`src/rtl/anton_neopixel_multilane.sv`:
```
// anton_neopixel_multilane
// Multi-lane NeoPixel (WS2812-style) frame streamer. A byte-wide pixel
// buffer holds LANES independent banks. A frame request streams the first
// pixelCount pixels of every bank out in parallel, one lane per output bit.
// The lanes are bit-aligned. Each frame ends with a low latch period.
//
// Ports:
//   clk6_4mhz  - sole clock, rising edge
//   reset      - synchronous, active-high
//   wrEn       - buffer byte write strobe (accepted in any state)
//   wrAddr     - byte address = (lane*PIXELS + pixel)*CHANNELS + channel
//   wrData     - byte to write
//   start      - single-cycle frame request (ignored while busy)
//   loop       - when high at the end of a latch, start another frame
//   pixelCount - pixels per lane to send (clamped to PIXELS)
//   neoData    - encoded serial data, bit n drives lane n
//   busy       - high while a frame (load, data or latch) is in progress
//   frameDone  - one-cycle pulse on the last latch cycle
module anton_neopixel_multilane #(
    parameter int LANES       = 2,
    parameter int CHANNELS    = 3,
    parameter int PIXELS      = 64,
    parameter int PATTERN_LEN = 8,
    parameter int T0H         = 2,
    parameter int T1H         = 5,
    parameter int RESET_DELAY = 400,
    localparam int DEPTH      = LANES * PIXELS * CHANNELS,
    localparam int AW         = (DEPTH > 1) ? $clog2(DEPTH) : 1,
    localparam int CW         = $clog2(PIXELS + 1)
) (
    input  logic             clk6_4mhz,
    input  logic             reset,
    input  logic             wrEn,
    input  logic [AW-1:0]    wrAddr,
    input  logic [7:0]       wrData,
    input  logic             start,
    input  logic             loop,
    input  logic [CW-1:0]    pixelCount,
    output logic [LANES-1:0] neoData,
    output logic             busy,
    output logic             frameDone
);

    localparam int PW  = (PATTERN_LEN > 1) ? $clog2(PATTERN_LEN) : 1;
    localparam int CHW = (CHANNELS > 1) ? $clog2(CHANNELS) : 1;
    localparam int LW  = $clog2(RESET_DELAY + 1);

    typedef enum logic [1:0] {IDLE, LOAD, STREAM, LATCH} stateT;

    stateT           state;
    logic [7:0]      mem [DEPTH];
    logic [7:0]      shiftReg [LANES];
    logic [PW-1:0]   phase;
    logic [2:0]      bitIdx;
    logic [CHW-1:0]  chanIdx;
    logic [CW-1:0]   pixelIdx;
    logic [CW-1:0]   countReg;
    logic [LW-1:0]   latchCnt;

    logic            lastChan;
    logic            lastByte;
    logic            slotEnd;
    logic [CHW-1:0]  nextChan;
    logic [CW-1:0]   nextPix;

    function automatic logic [AW-1:0] byteAddr(input int lane, input int pix, input int ch);
        return AW'((lane * PIXELS + pix) * CHANNELS + ch);
    endfunction

    function automatic logic [CW-1:0] clampCount(input logic [CW-1:0] req);
        return (int'(req) > PIXELS) ? CW'(PIXELS) : req;
    endfunction

    // Buffer writes are independent of the frame state machine and are never
    // cleared by reset. Addresses past the last byte are dropped.
    always_ff @(posedge clk6_4mhz) begin
        if (wrEn && (int'(wrAddr) < DEPTH)) begin
            mem[wrAddr] <= wrData;
        end
    end

    // Position of the byte that follows the one currently on the wire.
    always_comb begin
        lastChan = (int'(chanIdx) == CHANNELS - 1);
        nextChan = lastChan ? '0 : chanIdx + CHW'(1);
        nextPix  = lastChan ? pixelIdx + CW'(1) : pixelIdx;
        lastByte = lastChan && (int'(pixelIdx) == int'(countReg) - 1);
        slotEnd  = (int'(phase) == PATTERN_LEN - 1);
    end

    // Frame sequencer. neoData is registered one cycle ahead: on each edge it
    // takes the level for the phase about to start. The first cycle of every
    // slot is always high because T0H > 0. Each new byte is fetched on the
    // final cycle of the previous byte. A write to the same address in that
    // cycle therefore still delivers the old byte, and any earlier write is
    // picked up.
    always_ff @(posedge clk6_4mhz) begin
        if (reset) begin
            state     <= IDLE;
            neoData   <= '0;
            busy      <= 1'b0;
            frameDone <= 1'b0;
            phase     <= '0;
            bitIdx    <= '0;
            chanIdx   <= '0;
            pixelIdx  <= '0;
            countReg  <= '0;
            latchCnt  <= '0;
            for (int n = 0; n < LANES; n++) begin
                shiftReg[n] <= '0;
            end
        end else begin
            frameDone <= 1'b0;
            case (state)
                IDLE: begin
                    neoData <= '0;
                    if (start) begin
                        countReg <= clampCount(pixelCount);
                        state    <= LOAD;
                        busy     <= 1'b1;
                    end
                end

                LOAD: begin
                    for (int n = 0; n < LANES; n++) begin
                        shiftReg[n] <= mem[byteAddr(n, 0, 0)];
                    end
                    phase    <= '0;
                    bitIdx   <= '0;
                    chanIdx  <= '0;
                    pixelIdx <= '0;
                    latchCnt <= '0;
                    if (countReg == '0) begin
                        state     <= LATCH;
                        neoData   <= '0;
                        frameDone <= (RESET_DELAY == 1);
                    end else begin
                        state   <= STREAM;
                        neoData <= '1;
                    end
                end

                STREAM: begin
                    if (!slotEnd) begin
                        phase <= phase + PW'(1);
                        for (int n = 0; n < LANES; n++) begin
                            neoData[n] <= (int'(phase) + 1) < (shiftReg[n][7] ? T1H : T0H);
                        end
                    end else begin
                        phase <= '0;
                        if (bitIdx != 3'd7) begin
                            bitIdx  <= bitIdx + 3'd1;
                            neoData <= '1;
                            for (int n = 0; n < LANES; n++) begin
                                shiftReg[n] <= {shiftReg[n][6:0], 1'b0};
                            end
                        end else if (lastByte) begin
                            bitIdx    <= '0;
                            latchCnt  <= '0;
                            state     <= LATCH;
                            neoData   <= '0;
                            frameDone <= (RESET_DELAY == 1);
                        end else begin
                            bitIdx   <= '0;
                            chanIdx  <= nextChan;
                            pixelIdx <= nextPix;
                            neoData  <= '1;
                            for (int n = 0; n < LANES; n++) begin
                                shiftReg[n] <= mem[byteAddr(n, int'(nextPix), int'(nextChan))];
                            end
                        end
                    end
                end

                LATCH: begin
                    neoData <= '0;
                    if (int'(latchCnt) == RESET_DELAY - 1) begin
                        latchCnt <= '0;
                        if (loop) begin
                            countReg <= clampCount(pixelCount);
                            state    <= LOAD;
                        end else begin
                            state <= IDLE;
                            busy  <= 1'b0;
                        end
                    end else begin
                        latchCnt  <= latchCnt + LW'(1);
                        frameDone <= (int'(latchCnt) + 2 == RESET_DELAY);
                    end
                end

                default: begin
                    state <= IDLE;
                    busy  <= 1'b0;
                end
            endcase
        end
    end

endmodule

```
`config.mk`:
```
export PLATFORM = asap7
export DESIGN_NAME = anton_neopixel_multilane
export DESIGN_NICKNAME = d
export VERILOG_FILES = /design/src/rtl/anton_neopixel_multilane.sv
export SDC_FILE = /design/constraint.sdc
export NUM_CORES = 2
export LEC_CHECK = 0
export ABC_CLOCK_PERIOD_IN_PS = 771
export BUFFER_PORTS_ARGS = -buffer_cell BUFx2_ASAP7_75t_R
export CORE_ASPECT_RATIO = 1.4
export CORE_MARGIN = 0.5
export CORE_UTILIZATION = 50
export CORNER = TC
export DETAILED_ROUTE_END_ITERATION = 12
export PLACE_DENSITY_LB_ADDON = 0.25
export SLEW_MARGIN = 0
export SYNTH_ARGS = -nofsm -noshare
export SYNTH_HDL_FRONTEND = slang
export SYNTH_SLANG_ARGS = --single-unit
```
`constraint.sdc`:
```
# times in ps, capacitances in fF
create_clock -name clk6_4mhz -period 771 [get_ports clk6_4mhz]
set_input_delay 38.55 -clock clk6_4mhz [delete_from_list [all_inputs] [get_ports clk6_4mhz]]
set_output_delay 38.55 -clock clk6_4mhz [all_outputs]
set_load 2 [all_outputs]
```
==> results.toml <==
[run_status]
status = "finished, violations left"
violations = "slew limit"

[pwr]
power_mw = 10.3
switchingPower_mw = 2.24
cellPowerDensity_mw_per_mm2 = 4750
swShare_pct = 21.7
vdd_drop_max_uv = 2520
p_clk_share_pct = 41.7
seqPwrFrac_pct = 51.1
intPower_mw = 8.09
pwr-share-comb_pct = 7.1
p_leak_nw = 2250

[yosys]
synth_cell_types = 46
synth_top_area_cell = "DFFHQNx1"
synth_area_leaders = "DFFHQNx1 (42%), AO21x1 (14%), NOR2x1 (13%)"
ys_seq_elements = 3125
yosys_warnings = 1
synth_fp_nets = 16000
syn_area_sq_mm = 0.00215
ys_seq_area_share_pct = 42.3
avgSynthCellArea_sq_um = 0.135
syn_inst = 16000
synth_top_area_share_pct = 42.3

[worst_setup_path]
r2r-start = "pixelIdx[0]$_SDFFE_PP0P_"
startpoint = "pixelIdx[0]$_SDFFE_PP0P_"
required_ps = 894
reg2reg_setup_slack_ps = 44
cp-start-kind = "flip-flop"
r2r-end = "shiftReg[0][1]$_DFFE_PP_"
endpoint_kind = "flip-flop"
rr_worst_depth = 15
crit_end = "shiftReg[0][1]$_DFFE_PP_"
crit_type = "reg2reg"
critPathArrivalTime_ps = 850
cp_max_fo = 67

[detailed_routing]
first_pass_iters = 6
ant_nets = 0
wl_m3_um = 29200
drt-total-wl_um = 55900
wl_m4_um = 5640
drt-initial-drc-count = 4527
avgViaCountPerCell = 9.47
m2_length_um = 19800
vias = 148000
detail_route.wl_per_cell_um = 3.59
top_layer = "M7"
drc = 0

[job]
max_cap_violations = 0

[floorplan]
die_w_um = 56.5
pin_count = 33
placementRows = 287
coreArea_sq_mm = 0.00429
dieHeight_um = 78.7
dieArea_sq_mm = 0.00444
initial_core_util_pct = 50.2

[place]
dpl.hpwl_um = 33200
place_congestion = 0.606
io_buffers = 32

[grt]
grt_pass1_vias = 124000
grt_max_degree = 175
grt_overflow = 0
grt_pass1_wl_um = 79700
grt.total_usage_pct = 14.4

[timing]
maxSlewViolCount = 96
setup_viol = 0
fmaxAchievable_ghz = 1.37
fin_tns_setup_ps = 0
finalCriticalPeriod_ps = 727
fin_crit_sh_pct = 94.4
rsz0062_at_grt = "no"
final_hold_viol_count = 0
tightest_slew_ps = 354
fin_skew_ps = 15.0
slew_headroom_pct = -10.6

[clock_network]
clockRootBuffer = "BUFx16f"
htree_levels = 4
clkSlewWorstSetupHoldPaths_ps = 21
cts.path.max_buffers = 4
insertion_delay_ps = 139
cts_setup_buffers = 0
cts_buffers = 166
cts_tree = "done"
clock-sinks = 3125
holdBufCountCts = 94

[final_layout]
seq_area_sq_um = 911
diodes = 0
finalNetCount = 14600
final_util_pct = 50.7
area_growth_syn_to_layout_pct = 1.09
multi_input_area_sq_mm = 0.00110
fillCellCount = 20500
drive_above_1_share_pct = 25.1

[hold_path]
min_path_type = "in2reg"
-- power by group through the flow --
stage | Sequential [mW] | Combinational (mW) | Clock, mW
floorplan | 5.43 | 0.637 | 0
global placement | 5.45 | 0.710 | 0
detailed placement | 5.45 | 0.713 | 0
CTS | 5.29 | 0.733 | 4.32
global route | 5.29 | 0.767 | 4.45
finish | 5.29 | 0.737 | 4.31
-- cell families (layout without fill, tap and decap cells) --
kind of cell    count (synthesis)  after routing  synth area share [%]
flops                        3125           3125                  42.3
buf+inv                      1956            735                  6.59
compound gates               6199           6199                  31.8
fa+ha+maj                       1              1               0.00948
xor+xnor                       30             30                 0.224
simple gates                 4647           4647                  19.0
-- state kept, by name (all words and copies together) (netlist names), 3 cells and up --
name,cells
mem,3072
shiftReg,16
phase,3
latchCnt,9
countReg,7
pixelIdx,7
bitIdx,3
-- critical path: stages (launching register included) --
cell and delay, ps:
DFFHQNx2 72, INVx1 17, OR3x1 36, OA211x2 40, OA21x2 26, FAx1 96
INVx4 76, BUFx10 57, OA211x2 39, OR3x1 18, AND3x1 30, AO31x2 34
NOR2x1 15, OA21x2 27, OR4x1 46, OA211x2 41
-- cell type report --
| cell class | instances | share of cell area [%] |
|---|---|---|
| Multi-Input combinational cell | 10900 | 50.6 |
| Sequential cell | 3125 | 41.8 |
| Clock buffer | 250 | 4.04 |
| Timing Repair Buffer | 396 | 2.13 |
| Tap cell | 863 | 1.16 |
| Clock inverter | 41 | 0.174 |
| Inverter | 48 | 0.0998 |
-- cell usage after synthesis (all sizes together) --
cell type and n:
OAI22 3, AO31 10, AND3 410, AO221 372
BUF 1908, AOI221 13, INV 48, AOI21 14
AO21 3451, OA31 1, NOR2 3116, OA222 520
NAND3 31, AND5 2, AO33 2, OAI21 33
AO22 7, AO211 4, AOI22 5, OR3 292
OR2 54, OR5 5, AO32 24, FA 1
OA22 775, OA211 581, OR4 14, AOI211 4
NOR3 7, AND4 7, XNOR2 18, OA21 367
XOR2 12, OA221 12, NAND2 69, DFFHQN 3125
AND2 640, OA33 1
-- worst min path at each step --
stage                           startpoint                  endpoint  slack [ps]  cells past startpoint
floorplan                            reset  latchCnt[1]$_SDFFE_PP0P_          53                      2
global placement    bitIdx[2]$_SDFFE_PP0P_    bitIdx[2]$_SDFFE_PP0P_          59                      1
detailed placement  bitIdx[2]$_SDFFE_PP0P_    bitIdx[2]$_SDFFE_PP0P_          58                      1
CTS                              wrData[1]     mem[307][1]$_DFFE_PP_           2                      4
global route                     wrData[4]     mem[342][4]$_DFFE_PP_          19                      5
finish                           wrData[4]     mem[342][4]$_DFFE_PP_          29                      5
-- per-stage QoR --
step / hold slack, ps / setup slack (ps) / area (sq um) / cells
finish: 28.7 / 43.5 / 2180 / 15600
global route: 19.3 / 31.1 / 2180 / 15600
CTS: 1.55 / 62.1 / 2180 / 15600
detailed placement: 58.4 / 73.5 / 2080 / 15200
global placement: 58.8 / 69.5 / 2080 / 15200
floorplan: 52.9 / 83.7 / 2150 / 16000
-- cell usage in the layout, fill, tap and decap left out, types with 93 or more instances in the layout --
| master | synthesis | routed |
|---|---|---|
| AO21x1 | 3451 | 3450 |
| DFFHQNx1 | 3125 | 3124 |
| NOR2x1 | 3115 | 3115 |
| OA22x2 | 775 | 775 |
| AND2x2 | 640 | 640 |
| OA211x2 | 581 | 581 |
| OA222x2 | 520 | 520 |
| AND3x1 | 409 | 409 |
| AO221x1 | 372 | 372 |
| OA21x2 | 367 | 367 |
| OR3x1 | 292 | 291 |
| BUFx24 | 0 | 175 |
| BUFx2 | 1882 | 135 |
| BUFx3 | 19 | 130 |
| BUFx6f | 5 | 93 |
-- routing by layer --
metal  track usage, %  vias to the layer above
M7             0.0334                        -
M6                  0                        6
M5               2.24                        8
M4               2.66                      636
M3               31.9                     9269
M2               32.6                    83700
M1                  -                    54200
Note: power is estimated with default switching activity, not from simulation.
